<file path="src/rtl/uart_pkg.sv">
// Shared UART definitions: FSM state encoding, bit-period defaults and frame lengths
// used by both the transmit and receive paths and their benches.
package uart_pkg;

  typedef enum logic [2:0] {
    IDLE,
    START,
    DATA,
    PARITY,
    STOP
  } uart_state_t;

  localparam int BAUD_END_SYN    = 433;  // 115200 baud at 50 MHz
  localparam int BAUD_END_SIM    = 28;
  localparam int BIT_END_DEFAULT = 8;

  localparam int FRAME_BITS_8N1 = 10;
  localparam int FRAME_BITS_8E1 = 11;

  function automatic int frame_cycles(input int baud_end, input bit parity_en);
    return (parity_en ? FRAME_BITS_8E1 : FRAME_BITS_8N1) * (baud_end + 1);
  endfunction

endpackage

</file>
<file path="src/rtl/uart_baud_gen.sv">
// Enable-gated bit-period counter 0..BAUD_END; bit_tick marks the last cycle of each bit.
// Shared by the transmit and receive paths.
module uart_baud_gen #(
  parameter int BAUD_END = 433
) (
  input  logic clk,
  input  logic rst,
  input  logic en,
  output logic bit_tick
);

  localparam int CW = (BAUD_END > 0) ? $clog2(BAUD_END + 1) : 1;

  logic [CW-1:0] cnt_reg;

  assign bit_tick = en && (cnt_reg == CW'(BAUD_END));

  // Held at zero while disabled so the first enabled cycle starts a full bit.
  always_ff @(posedge clk or posedge rst) begin
    if (rst) begin
      cnt_reg <= '0;
    end else if (!en || bit_tick) begin
      cnt_reg <= '0;
    end else begin
      cnt_reg <= cnt_reg + 1'b1;
    end
  end

endmodule

</file>
<file path="src/rtl/uart_tx.sv">
// UART transmitter, 8N1 LSB first with a registered serial output.
// Define UART_TX_PARITY_EN to insert an even-parity bit (8E1 frames).
module uart_tx #(
  parameter int BAUD_END = uart_pkg::BAUD_END_SYN,
  parameter int BIT_END  = uart_pkg::BIT_END_DEFAULT
) (
  input  logic       sclk,
  input  logic       s_rst,
  input  logic [7:0] tx_data,
  input  logic       tx_trig,
  output logic       tx_ready,
  output logic       tx_done,
  output logic       rs232_tx
);

  import uart_pkg::*;

  uart_state_t state_reg, state_next;
  logic [7:0]  shift_reg, shift_next;
  logic [3:0]  bit_cnt_reg, bit_cnt_next;
  logic        line_reg, line_next;
  logic        done_reg, done_next;
  logic        bit_tick;
  logic        accept;
`ifdef UART_TX_PARITY_EN
  logic        parity_reg, parity_next;
`endif

  uart_baud_gen #(
    .BAUD_END(BAUD_END)
  ) u_baud (
    .clk      (sclk),
    .rst      (s_rst),
    .en       (state_reg != IDLE),
    .bit_tick (bit_tick)
  );

  assign tx_ready = (state_reg == IDLE);
  assign accept   = tx_trig && tx_ready;
  assign tx_done  = done_reg;
  assign rs232_tx = line_reg;

  always_comb begin
    state_next   = state_reg;
    shift_next   = shift_reg;
    bit_cnt_next = bit_cnt_reg;
    done_next    = 1'b0;
`ifdef UART_TX_PARITY_EN
    parity_next  = parity_reg;
`endif
    case (state_reg)
      IDLE: begin
        if (accept) begin
          state_next = START;
          shift_next = tx_data;
`ifdef UART_TX_PARITY_EN
          parity_next = ^tx_data;
`endif
        end
      end
      START: begin
        if (bit_tick) state_next = DATA;
      end
      DATA: begin
        if (bit_tick) begin
          if (bit_cnt_reg == 4'(BIT_END - 1)) begin
            bit_cnt_next = 4'd0;
`ifdef UART_TX_PARITY_EN
            state_next   = PARITY;
`else
            state_next   = STOP;
`endif
          end else begin
            bit_cnt_next = bit_cnt_reg + 4'd1;
            shift_next   = shift_reg >> 1;
          end
        end
      end
`ifdef UART_TX_PARITY_EN
      PARITY: begin
        if (bit_tick) state_next = STOP;
      end
`endif
      STOP: begin
        if (bit_tick) begin
          state_next = IDLE;
          done_next  = 1'b1;
        end
      end
      default: state_next = IDLE;
    endcase
  end

  // Line level is computed from the next state so the pin toggles exactly on bit boundaries.
  always_comb begin
    line_next = 1'b1;
    case (state_next)
      START:   line_next = 1'b0;
      DATA:    line_next = shift_next[0];
`ifdef UART_TX_PARITY_EN
      PARITY:  line_next = parity_next;
`endif
      default: line_next = 1'b1;
    endcase
  end

  always_ff @(posedge sclk or posedge s_rst) begin
    if (s_rst) begin
      state_reg   <= IDLE;
      shift_reg   <= 8'd0;
      bit_cnt_reg <= 4'd0;
      line_reg    <= 1'b1;
      done_reg    <= 1'b0;
`ifdef UART_TX_PARITY_EN
      parity_reg  <= 1'b0;
`endif
    end else begin
      state_reg   <= state_next;
      shift_reg   <= shift_next;
      bit_cnt_reg <= bit_cnt_next;
      line_reg    <= line_next;
      done_reg    <= done_next;
`ifdef UART_TX_PARITY_EN
      parity_reg  <= parity_next;
`endif
    end
  end

endmodule
</file>
<file path="config.mk">
export PLATFORM = ihp-sg13g2
export DESIGN_NAME = uart_tx
export DESIGN_NICKNAME = d
export VERILOG_FILES = /design/src/rtl/uart_pkg.sv /design/src/rtl/uart_baud_gen.sv /design/src/rtl/uart_tx.sv
export SDC_FILE = /design/constraint.sdc
export NUM_CORES = 1
export LEC_CHECK = 0
export BUFFER_PORTS_ARGS = -buffer_cell sg13g2_buf_2
export CAP_MARGIN = 30
export CORE_AREA = 18 18 82 85
export CTS_CLUSTER_DIAMETER = 40
export DETAILED_ROUTE_END_ITERATION = 8
export DIE_AREA = 0 0 100 103
export PLACE_DENSITY = 0.76
export RECOVER_POWER = 25
export SLEW_MARGIN = 30
export SYNTH_ARGS = -nofsm -noshare
export SYNTH_HDL_FRONTEND = slang
export SYNTH_SLANG_ARGS = --single-unit
</file>
<file path="constraint.sdc">
create_clock -name sclk -period 1.29 [get_ports sclk]
set_clock_uncertainty 0.05 [all_clocks]
set_input_delay 0.129 -clock sclk [delete_from_list [all_inputs] [get_ports sclk]]
set_output_delay 0.129 -clock sclk [all_outputs]
set_load 0.05 [all_outputs]
</file>
**Word level (Yosys, flattened, before mapping)**

Cells that the tools add are included.

- Output and inout port bits: 3
- Register bits: 26
- Word-level logic and storage cells: 43
- Input port bits: 11

- Reductions and logical operators: 9
- Eq/ne operators: 10
- Mux-type cells: 15
- Add/subtract/negate cells: 2

Operator list:

| operator | count |
|---|---|
| 8-bit two-way mux | 3 |
| 8-bit case mux with 2 select lines | 1 |
| 3-bit two-way mux | 5 |
| 3-bit case mux with 4 select lines | 1 |
| 9-bit by 1-bit adder with 9-bit output, second input constant | 1 |
| 9-bit == test, second input constant | 1 |
| 9-bit two-way mux | 1 |
| 3-bit by 1-bit == test with 1-bit output, second input constant | 2 |
| 3-bit by 2-bit == test with 1-bit output, second input constant | 2 |
| 4-bit by 1-bit adder with 4-bit output, second input constant | 1 |
| 4-bit by 3-bit == test with 1-bit output, second input constant | 1 |
| 4-bit two-way mux | 1 |
| 2-bit by 1-bit inequality test with 1-bit output, second input constant | 2 |
| 4-bit AND reduction | 1 |
| 3-bit == test, second input constant | 1 |
| 3-bit zero test | 1 |
| 3-bit nonzero test | 1 |
| 1-bit logical AND | 2 |
| 1-bit two-way mux | 2 |
| 2-bit inequality test, second input constant | 1 |
| 1-bit case mux with 2 select lines | 1 |
| 2-bit AND reduction | 1 |
| 2-bit nonzero test | 1 |
| 1-bit zero test | 1 |
| 1-bit logical OR | 1 |

**Depth between registers and ports, before layout**

Gate-level depths: netlist of run 1.

- Depth after elaboration: 6
- Gate-level depth with buffers: 6
- Depth with buffers taken out: 5

**Modules after synthesis**

From an unflattened synthesis of run 1, not the netlist that was laid out.

- Cells, all modules: 124
- Area, all modules: 2,206.0 sq um

Modules (own cells, without submodules):

| module | cells an instance | area each (sq um) | times used | sequential area each (sq um) |
|---|---|---|---|---|
| uart_tx | 77 | 1,414.9 | 1 | 832.8 |
| uart_baud_gen | 47 | 791.1 | 1 | 440.9 |

**Worst setup path before layout of run 1**

No wires, ideal clock.

- Path type: register to register
- From: register state_reg[0]
- To: register line_reg (netlist: rs232_tx)
- Library setup time: 117 ps
- Path buffers: 0
- Cell stages (with the launch flop): 6
- Setup slack: -37 ps
- Data required time: 1,123 ps
- Period minus slack after synthesis: 1,327 ps
- Arrival time: 1,160 ps
- Path through: dfrbpq_1 -> nor3_2 -> nand2_2 -> and2_1 -> a221oi_1 -> a21o_1

- Word-level cells in the longest chain between the ends: 6
- Elaborated cells between the ends (all ways): 19
- Classes of those cells: eq/ne: 5; mux: 10; reduce/logical: 4

RTL lines:

| what | RTL line | source |
|---|---|---|
| start, declared | uart_tx.sv:18 | `uart_state_t state_reg, state_next;` |
| start signal, assigned | uart_tx.sv:118 | `state_reg <= state_next;` |
| 3-bit zero test (*) | uart_tx.sv:38 | `assign tx_ready = (state_reg == IDLE);` |
| net tx_ready | uart_tx.sv:11 | `output logic tx_ready,` |
| 1-bit logical AND | uart_tx.sv:39 | `assign accept = tx_trig && tx_ready;` |
| 3-bit two-way mux | uart_tx.sv:53 | `if (accept) begin` |
| 3-bit case mux with 4 select lines | uart_tx.sv:51 | `case (state_reg)` |
| 3-bit by 2-bit == test with 1-bit output or 3-bit by 1-bit == test with 1-bit output (tied branches) | uart_tx.sv:97 | `case (state_next)` |
| 1-bit case mux with 2 select lines (*) | uart_tx.sv:97 |  |
| end signal, assigned | uart_tx.sv:121 | `line_reg <= line_next;` |
| end, declared | uart_tx.sv:21 | `logic line_reg, line_next;` |

Mark *: on every way through the listed nets, which the timed path passes. The rest lies on a longest branch. The select of a mux whose other input is x is not followed.
A chain may end at the register's enable or synchronous reset.

**Final worst setup path of run 1**

- From: register u_baud.cnt_reg[1]
- To: register line_reg (netlist: rs232_tx)

- Word-level cells in the longest chain between the ends: 6
- Elaborated cells between the ends (all ways): 11
- Classes of those cells: eq/ne: 3; mux: 7; reduce/logical: 1

RTL lines:

| what | RTL line | source |
|---|---|---|
| start, declared | uart_baud_gen.sv:14 | `logic [CW-1:0] cnt_reg;` |
| start signal, assigned | uart_baud_gen.sv:25 | `cnt_reg <= cnt_reg + 1'b1;` |
| 9-bit == test (*) | uart_baud_gen.sv:16 | `assign bit_tick = en && (cnt_reg == CW'(BAUD_END));` |
| 1-bit logical AND (*) | uart_baud_gen.sv:16 |  |
| 3-bit two-way mux (on tied branches) | uart_tx.sv:85, uart_tx.sv:62, uart_tx.sv:65 |  |
| 3-bit case mux with 4 select lines | uart_tx.sv:51 |  |
| 3-bit by 2-bit == test with 1-bit output or 3-bit by 1-bit == test with 1-bit output (tied branches) | uart_tx.sv:97 |  |
| 1-bit case mux with 2 select lines (*) | uart_tx.sv:97 |  |

Every way passes the cells marked *; elsewhere a longest branch is shown, timed or not. The select of a mux whose other input is x is not followed.

==> flow_metrics.env, run 1 <==
export IMPL_ys_seq_area_frac=0.589
export IMPL_min_path_type="input port to register"
export IMPL_wl_metal4_um=125
export IMPL_syn_inst=118
export IMPL_cp_max_fo=5
export IMPL_core_mm2=0.00407
export IMPL_port_buffers=13
export IMPL_grt_use_total=0.0518
export IMPL_crit_slowest_cell="dfrbpq_2"
export IMPL_clkSlewWorstSetupHoldPaths_ps=80
export IMPL_fillers=228
export IMPL_crit_path_max_incr_delay_ps=230
export IMPL_final_cell_count_no_fill=149
export IMPL_critPathKind="register to register"
export IMPL_grt_overflow_total=0
export IMPL_power_internal_mw=1.15
export IMPL_irDropWorstVdd_v=0.00351
export IMPL_numCtsBuffers=5
export IMPL_syn_num_nets=129
export IMPL_slew_viol_final=0
export IMPL_largest_reg_flops=9
export IMPL_drt_pass1_iterations=4
export IMPL_worstRegToRegCells=5
export IMPL_cts_max_path_buffers=2
export IMPL_ff_latch_area_mm2=0.00128
export IMPL_synth_top_area_share=0.589
export IMPL_antenna_found_initial=0
export IMPL_drv_fanout=0
export IMPL_wl_per_cell_um=22.6
export IMPL_power_switching_mw=0.181
export IMPL_path_delay_family="simple AND/OR/NAND/NOR gates"
export IMPL_holdPathStages=3
export IMPL_yosysMostFrequentCell="dfrbpq_1"
export IMPL_cts_tree="done"
export IMPL_diodes=0
export IMPL_die_w_um=100
export IMPL_h_tree_depth=2
export IMPL_die_height_um=103
export IMPL_initial_utilization=0.531
export IMPL_grt_pass1_vias=995
export IMPL_status="finished, final reports clean"
export IMPL_reg2reg_from="u_baud.cnt_reg[1]"
export IMPL_wl_metal3_um=1370
export IMPL_fin_area_mm2=0.00242
export IMPL_ys_flop_type="dfrbpq_1"
export IMPL_multi_input_area_um2=818
export IMPL_min_from="tx_data[7]"
export IMPL_wl_metal2_um=1870
export IMPL_period_share=0.909
export IMPL_rows=17
export IMPL_post_route_drc_count=0
export IMPL_min_period_ps=1170
export IMPL_syn_avg_cell_area_um2=18.3
export IMPL_setup_viol=0
export IMPL_taps=0
export IMPL_routed_wl_um=3370
export IMPL_synthesis_area_mm2=0.00216
export IMPL_ant_nets=0
export IMPL_syn_to_final_growth_pct=12.0
export IMPL_grt_pass1_wl_um=5720
export IMPL_ff2ff_setup_slack_ps=120
export IMPL_insertion_delay_ps=210
export IMPL_cts_sinks=26
export IMPL_yosys_top_cells_area="dfrbpq_1, nand3_1, nand2_1, nor2_1, xor2_1"
export IMPL_avgViaCountPerCell=6.06
export IMPL_dp_cells=138
export IMPL_fin_nets=159
export IMPL_drive_above_1_share=0.188
export IMPL_cp_end_kind="register"
export IMPL_r2r_end="rs232_tx"
export IMPL_swShare=0.135
export IMPL_cp_depth=5
export IMPL_maxSlewHeadroom=0.906
export IMPL_worstPathRequired_ps=1340
export IMPL_post_synth_top_area_cell="dfrbpq_1"
export IMPL_top_level_ports=14
export IMPL_grt_max_degree=9
export IMPL_sequentialPowerShare=0.789
export IMPL_yosysWarningCount=1
export IMPL_combPwrFrac=0.018
export IMPL_path_cells="nor3_2 -> and4_1 -> nand3_1 -> a221oi_1 -> a21o_1"
export IMPL_dr_first_iter_drc_count=95
export IMPL_ys_top_cells_by_count="dfrbpq_1, nand2_1, nand3_1, nor2_1, inv_1"
export IMPL_max_slew_worst_pin_slew_ps=236
export IMPL_clock_fmax_ghz=0.853
export IMPL_cts_root_buf="buf_2"
export IMPL_crit_buf_inv=0
export IMPL_max_cap_violations=0
export IMPL_hold_viol=0
export IMPL_dp_hpwl_um=2600
export IMPL_dieArea_mm2=0.0103
export IMPL_min_to="shift_reg[7]"
export IMPL_dr_total_vias=903
export IMPL_ys_ff_latch=26
export IMPL_synth_distinct_cells=26
export IMPL_crit_arrival_ps=1220
export IMPL_pwr_share_clk=0.193
export IMPL_leakage_nw=113
export IMPL_start_kind="register"
export IMPL_place_gp_congestion=0.451
export IMPL_cellPowerDensity_mw_per_mm2=551
export IMPL_placed_area_mm2=0.00233
==> logic make-up (layout without fill, tap and decap cells) <==
kind of cell,count (synthesis),in the layout,share of synthesized area
buf+inv,11,42,0.0336
compound gates,13,13,0.0637
flops,26,26,0.589
xor+xnor,11,11,0.0739
simple gates,57,57,0.239
==> per-stage QoR <==
stage	hold WS (ps)	TNS, ps	utilization	worst slack (ps)	power, mW
2_1_floorplan	175	-8.75	-	-8.75	1.08
3_3_place_gp	215	0	0.571	164	1.10
3_5_place_dp	222	0	0.571	106	1.10
4_1_cts	28.0	0	0.587	76.9	1.34
5_1_grt	14.9	-18.0	0.594	-16.0	1.37
6_report	36.6	0	0.594	117	1.33
==> tightest hold or removal path, delay by kind of cell <==
kind | cells | cell delay, ps
buffers and inverters | 1 | 60
AOI/OAI and AO/OA | 1 | 40
and+or+nand+nor | 1 | 30
==> placed cells by master (no fill, tap or decap), drive strengths merged <==
cell and n:
nor2 13, nand2b 1, inv 10, a221oi 1
a21oi 2, and4 2, buf 32, nor4 1
dfrbpq 26, and3 2, nor3 3, nand3 12
xor2 6, a22oi 6, xnor2 5, o21ai 3
or2 1, a21o 1, nand4 3, and2 5
nor2b 1, nand2 13
==> how the worst max path moves through the flow <==
stage | start | end | slack [ps]
after floorplan | state_reg[0] | rs232_tx | -9
after global placement | u_baud.cnt_reg[5] | rs232_tx | 160
after detailed placement | u_baud.cnt_reg[5] | rs232_tx | 110
after CTS | u_baud.cnt_reg[1] | rs232_tx | 80
after global routing | u_baud.cnt_reg[1] | rs232_tx | -20
final | u_baud.cnt_reg[1] | rs232_tx | 120
==> power groups by stage <==
stage / Clock [mW] / Sequential (mW) / Combinational (mW)
after global routing: 0.296 / 1.05 / 0.0265
after floorplan: 0 / 1.07 / 0.00755
final: 0.258 / 1.05 / 0.0241
after global placement: 0 / 1.07 / 0.0229
after CTS: 0.265 / 1.05 / 0.0242
after detailed placement: 0 / 1.07 / 0.0240
==> what timing repair did <==
item                                    in CTS  in global routing
setup buffers                                0                  3
hold buffers                                 0                  0
endpoints found under the setup margin       0                  3
gates resized for setup                      0                  3
==> cell type report <==
class	count	share of cell area
Clock inverter	2	0.00450
Timing Repair Buffer	26	0.0885
Inverter	8	0.0180
Multi-Input combinational cell	81	0.338
Sequential cell	26	0.529
Clock buffer	6	0.0217
==> metal layers <==
layer / vias to the layer above / GRT usage / part of all wire
Metal2: 399 / 0.133 / 0.56
Metal4: 0 / 0.00415 / 0.037
Metal1: 483 / - / -
Metal3: 21 / 0.0762 / 0.41
Metal5: - / 0 / 0
Power figures use the tool's default switching activity.
==> inputs of run 2 (changes only) <==
==> constraint.sdc (replaced) <==
create_clock -name sclk -period 1.2 [get_ports sclk]
set_clock_uncertainty 0.05 [all_clocks]
set_input_delay 0.12 -clock sclk [delete_from_list [all_inputs] [get_ports sclk]]
set_output_delay 0.12 -clock sclk [all_outputs]
set_load 0.05 [all_outputs]
==> run 2 against run 1 <==
- the flow now finishes with violations (setup timing)
- sequential share of layout area down 1.3 points
- flip-flop and latch count stayed put
- sequential power increased by 8%
- worst setup slack lost 140 ps
- register-to-register slack lost 140 ps
- die area unchanged
- worst hold slack better by 10 ps
- via count up 2.8%
- critical path depth unchanged
- maximum frequency fell by 4.2%
==> flow_metrics.env, run 2 (synthesized netlist as in run 1, its figures left out) <==
export IMPL_final_common_cell="dfrbpq_1"
export IMPL_grt_use_total=0.0487
export IMPL_clkSlewWorstSetupHoldPaths_ps=80
export IMPL_dr_first_iter_drc_count=50
export IMPL_maxSlewHeadroom=0.905
export IMPL_wl_metal3_um=1410
export IMPL_rows=17
export IMPL_highest_layer="Metal4"
export IMPL_initial_utilization=0.531
export IMPL_fin_area_mm2=0.00248
export IMPL_wl_per_cell_um=21.9
export IMPL_die_height_um=103
export IMPL_dp_hpwl_um=2630
export IMPL_core_mm2=0.00407
export IMPL_cp_end_kind="register"
export IMPL_path_cells="nor3_2 -> and4_2 -> nand3_1 -> a221oi_1 -> a21o_1"
export IMPL_cellPowerDensity_mw_per_mm2=575
export IMPL_ff2ff_setup_slack_ps=-20
export IMPL_cts_sinks=26
export IMPL_wl_metal4_um=41
export IMPL_die_w_um=100
export IMPL_worstPathRequired_ps=1230
export IMPL_routed_wl_um=3410
export IMPL_slew_viol_final=0
export IMPL_avgViaCountPerCell=5.95
export IMPL_placed_area_mm2=0.00235
export IMPL_insertion_delay_ps=200
export IMPL_setup_viol=1
export IMPL_cts_root_buf="buf_2"
export IMPL_largest_reg_flops=9
export IMPL_numCtsBuffers=5
export IMPL_grt_max_degree=9
export IMPL_min_period_ps=1220
export IMPL_min_to="shift_reg[7]"
export IMPL_drt_pass1_iterations=4
export IMPL_wl_metal2_um=1960
export IMPL_antenna_found_initial=0
export IMPL_cts_max_path_buffers=2
export IMPL_total_power_mw=1.43
export IMPL_taps=0
export IMPL_dieArea_mm2=0.0103
export IMPL_worstRegToRegCells=5
export IMPL_layout_common_cells="dfrbpq_1, buf_2, buf_1"
export IMPL_fin_nets=166
export IMPL_cp_max_fo=4
export IMPL_min_from="tx_data[7]"
export IMPL_max_cap_violations=0
export IMPL_hold_viol=0
export IMPL_top_level_ports=14
export IMPL_start_kind="register"
export IMPL_ant_nets=0
export IMPL_irDropWorstVdd_v=0.00393
export IMPL_grt_pass1_vias=968
export IMPL_crit_path_max_incr_delay_ps=240
export IMPL_fillers=211
export IMPL_holdPathStages=3
export IMPL_utilization=0.610
export IMPL_h_tree_depth=2
export IMPL_place_gp_congestion=0.447
export IMPL_leakage_nw=111
export IMPL_cts_tree="done"
export IMPL_critPathKind="register to register"
export IMPL_grt_pass1_wl_um=5570
export IMPL_grt_overflow_total=0
export IMPL_post_route_drc_count=0
export IMPL_clock_fmax_ghz=0.817
export IMPL_violations="setup timing"
export IMPL_status="finished, violations left"
export IMPL_port_buffers=13
export IMPL_max_slew_worst_pin_slew_ps=237
export IMPL_period_share=1.02
export IMPL_drive_above_1_share=0.205
export IMPL_crit_slowest_cell="and4_2"
export IMPL_r2r_end="rs232_tx"
export IMPL_diodes=0
export IMPL_post_place_ws_ps=-5.90
export IMPL_fin_hold_ws_ps=46.9
export IMPL_drv_fanout=0
export IMPL_reg2reg_from="u_baud.cnt_reg[2]"
export IMPL_syn_to_final_growth_pct=14.9
export IMPL_dr_total_vias=928
export IMPL_min_path_type="input port to register"
export IMPL_crit_arrival_ps=1260
export IMPL_rsz0062_at_grt="yes"
export IMPL_setup_slack_ps=-24.0
[run 2: layer usage]
layer   GRT usage  up-vias
Metal3     0.0773       17
Metal4          0        0
Metal2      0.122      416
Metal5          0        -
Metal1          -      495
[run 2: final cells by class]
| class | count | area [um^2] | area share |
|---|---|---|---|
| flip-flops and latches | 26 | 1280 | 0.516 |
| clock inverters | 2 | 10.9 | 0.00438 |
| clock buffers | 6 | 52.6 | 0.0212 |
| inverters | 8 | 43.5 | 0.0175 |
| repair buffers | 33 | 267 | 0.107 |
| multi-input cells | 81 | 827 | 0.333 |
[run 2: worst max-delay path by stage]
stage / slack (ps) / start / end
detailed placement: -6 / u_baud.cnt_reg[5] / rs232_tx
floorplan: -100 / state_reg[0] / rs232_tx
global placement: 90 / u_baud.cnt_reg[1] / u_baud.cnt_reg[8]
CTS: 3 / u_baud.cnt_reg[5] / rs232_tx
global route: -110 / u_baud.cnt_reg[2] / rs232_tx
finish: -20 / u_baud.cnt_reg[2] / rs232_tx
[run 2: metrics by stage]
step                cells  setup TNS (ps)
finish                156           -24.0
global route          156            -458
CTS                   150               0
detailed placement    141           -5.90
global placement      141               0
floorplan             118            -118
[run 2: repair_timing]
item	4_1_cts	5_1_grt
gates resized for setup	3	4
setup buffers	1	6
hold buffers	0	0
pin swaps	1	7
setup endpoints to repair	2	12
[run 2: where the power goes]
| group | internal [mW] | switching, mW |
|---|---|---|
| combinational | 0.00972 | 0.0148 |
| clock | 0.0981 | 0.173 |
| sequential | 1.13 | 0 |
[run 2: worst max-delay path, delay by kind of cell (launching register included)]
family	cells	cell delay (ps)
and+or+nand+nor	3	480
AOI/OAI and AO/OA	2	370
DFF	1	210
==> inputs of run 3 (changes only) <==
--- a/config.mk
+++ b/config.mk
@@ -17,3 +17,4 @@
 export SYNTH_ARGS = -nofsm -noshare
 export SYNTH_HDL_FRONTEND = slang
 export SYNTH_SLANG_ARGS = --single-unit
+export TNS_END_PERCENT = 5
==> run 3 against run 2 <==
- the run still ends with setup timing unresolved
- die area unchanged
- maximum frequency increased by 0.50%
- utilization decreased by 0.94 points
- via count decreased by 1.9%
- sequential share of layout area increased by 0.80 points
- final area decreased by 1.5%
- worst setup slack improved by 6.1 ps
- routed wire length decreased by 0.82%
- non-clock buffer count decreased by 5
- sequential power about the same
- global-route usage unchanged
- largest power group unchanged
==> flow_metrics.env, run 3 (synthesized netlist as in run 1, its figures left out) <==
export IMPL_min_from="tx_data[7]"
export IMPL_dieArea_mm2=0.0103
export IMPL_numCtsBuffers=5
export IMPL_critPathKind="register to register"
export IMPL_rows=17
export IMPL_port_buffers=13
export IMPL_wl_metal2_um=1930
export IMPL_setup_slack_ps=-18.0
export IMPL_drive_above_1_share=0.205
export IMPL_status="finished, violations left"
export IMPL_antenna_found_initial=0
export IMPL_cts_sinks=26
export IMPL_cp_end_kind="register"
export IMPL_path_delay_family="simple AND/OR/NAND/NOR gates"
export IMPL_crit_buf_inv=0
export IMPL_final_common_cell="dfrbpq_1"
export IMPL_path_cells="nor3_2 -> and4_2 -> nand3_1 -> a221oi_1 -> a21o_1"
export IMPL_setup_viol=1
export IMPL_clkSlewWorstSetupHoldPaths_ps=80
export IMPL_wl_per_cell_um=22.4
export IMPL_setup_tns_final_ps=-18.0
export IMPL_crit_path_max_incr_delay_ps=230
export IMPL_wl_metal3_um=1400
export IMPL_maxSlewHeadroom=0.904
export IMPL_clock_fmax_ghz=0.821
export IMPL_wl_metal4_um=51
export IMPL_cellPowerDensity_mw_per_mm2=584
export IMPL_leakage_nw=113
export IMPL_irDropWorstVdd_v=0.00392
export IMPL_dr_first_iter_drc_count=58
export IMPL_busiest_layer="Metal2"
export IMPL_dr_total_vias=910
export IMPL_grtUsagemetal4=0
export IMPL_gr_usage_metal2=0.122
export IMPL_worstPathRequired_ps=1230
export IMPL_core_mm2=0.00407
export IMPL_crit_slowest_cell="and4_2"
export IMPL_layout_common_cells="dfrbpq_1, buf_2, buf_1"
export IMPL_syn_to_final_growth_pct=13.2
export IMPL_crit_arrival_ps=1250
export IMPL_diodes=0
export IMPL_final_cell_count_no_fill=151
export IMPL_min_period_ps=1220
export IMPL_grt_pass1_vias=968
export IMPL_max_cap_violations=0
export IMPL_drt_pass1_iterations=4
export IMPL_die_w_um=100
export IMPL_post_place_ws_ps=-5.90
export IMPL_insertion_delay_ps=200
export IMPL_fin_nets=161
export IMPL_min_path_type="input port to register"
export IMPL_cts_max_path_buffers=2
export IMPL_reg2reg_from="u_baud.cnt_reg[2]"
export IMPL_cp_max_fo=4
export IMPL_largest_reg_flops=9
export IMPL_rsz0062_at_grt="yes"
export IMPL_grt_use_total=0.0487
export IMPL_fin_hold_ws_ps=49.1
export IMPL_max_slew_worst_pin_slew_ps=241
export IMPL_die_height_um=103
export IMPL_fillers=218
export IMPL_dp_cells=141
export IMPL_place_gp_congestion=0.447
export IMPL_post_route_drc_count=0
export IMPL_grt_pass1_wl_um=5570
export IMPL_dp_hpwl_um=2630
export IMPL_initial_utilization=0.531
export IMPL_hold_viol=0
export IMPL_slew_viol_final=0
export IMPL_cts_tree="done"
export IMPL_avgViaCountPerCell=6.03
export IMPL_period_share=1.01
export IMPL_crit_start="u_baud.cnt_reg[2]"
export IMPL_drv_fanout=0
export IMPL_violations="setup timing"
export IMPL_top_level_ports=14
export IMPL_grt_overflow_total=0
export IMPL_start_kind="register"
export IMPL_use_metal3=0.0773
export IMPL_h_tree_depth=2
export IMPL_ant_nets=0
export IMPL_routed_wl_um=3380
export IMPL_cts_root_buf="buf_2"
export IMPL_grt_max_degree=9
export IMPL_taps=0
run 3: final timing paths:
check                                          to  slack, ps  cells after the start
worst max-delay path                     rs232_tx        -20                      5
worst min-delay path                 shift_reg[7]         50                      3
worst max register to register           rs232_tx        -20                      5
worst min register to register     bit_cnt_reg[3]        230                      2
max in group asynchronous       u_baud.cnt_reg[0]        580                      3
min in group asynchronous            state_reg[2]        200                      2
run 3: cell type report:
class | instances | area (um^2) | area share
clock inverters | 2 | 10.9 | 0.00445
multi-input cells | 81 | 827 | 0.338
clock buffers | 6 | 52.6 | 0.0215
inverters | 8 | 43.5 | 0.0178
flip-flops and latches | 26 | 1280 | 0.524
repair buffers | 28 | 229 | 0.0935
run 3: repair_timing:
item	4_1_cts	5_1_grt
hold buffers	0	0
setup endpoints to repair	2	12
gates resized for setup	3	4
setup buffers	1	1
pin swaps	1	6
run 3: report_power, final:
group	internal [mW]	switching, mW	total, mW
Sequential	1.13	0	1.13
Combinational	0.00972	0.0147	0.0245
Clock	0.0981	0.173	0.271
run 3: stage by stage:
stage	cell area [um^2]	utilization	total power, mW
floorplan	2160	-	1.16
global placement	2350	0.577	1.18
detailed placement	2350	0.577	1.18
CTS	2420	0.595	1.44
global route	2450	0.601	1.46
finish	2450	0.601	1.43
run 3: worst reg2reg max path, stage by stage, from the launching register on:
cell and delay (ps):
dfrbpq_2 210, nor3_2 110, and4_2 230, nand3_1 130, a221oi_1 220, a21o_1 150
run 3: layer usage:
layer / up-vias / share of wire
Metal1: 488 / -
Metal2: 411 / 0.57
Metal3: 11 / 0.41
Metal4: 0 / 0.015
Metal5: - / 0
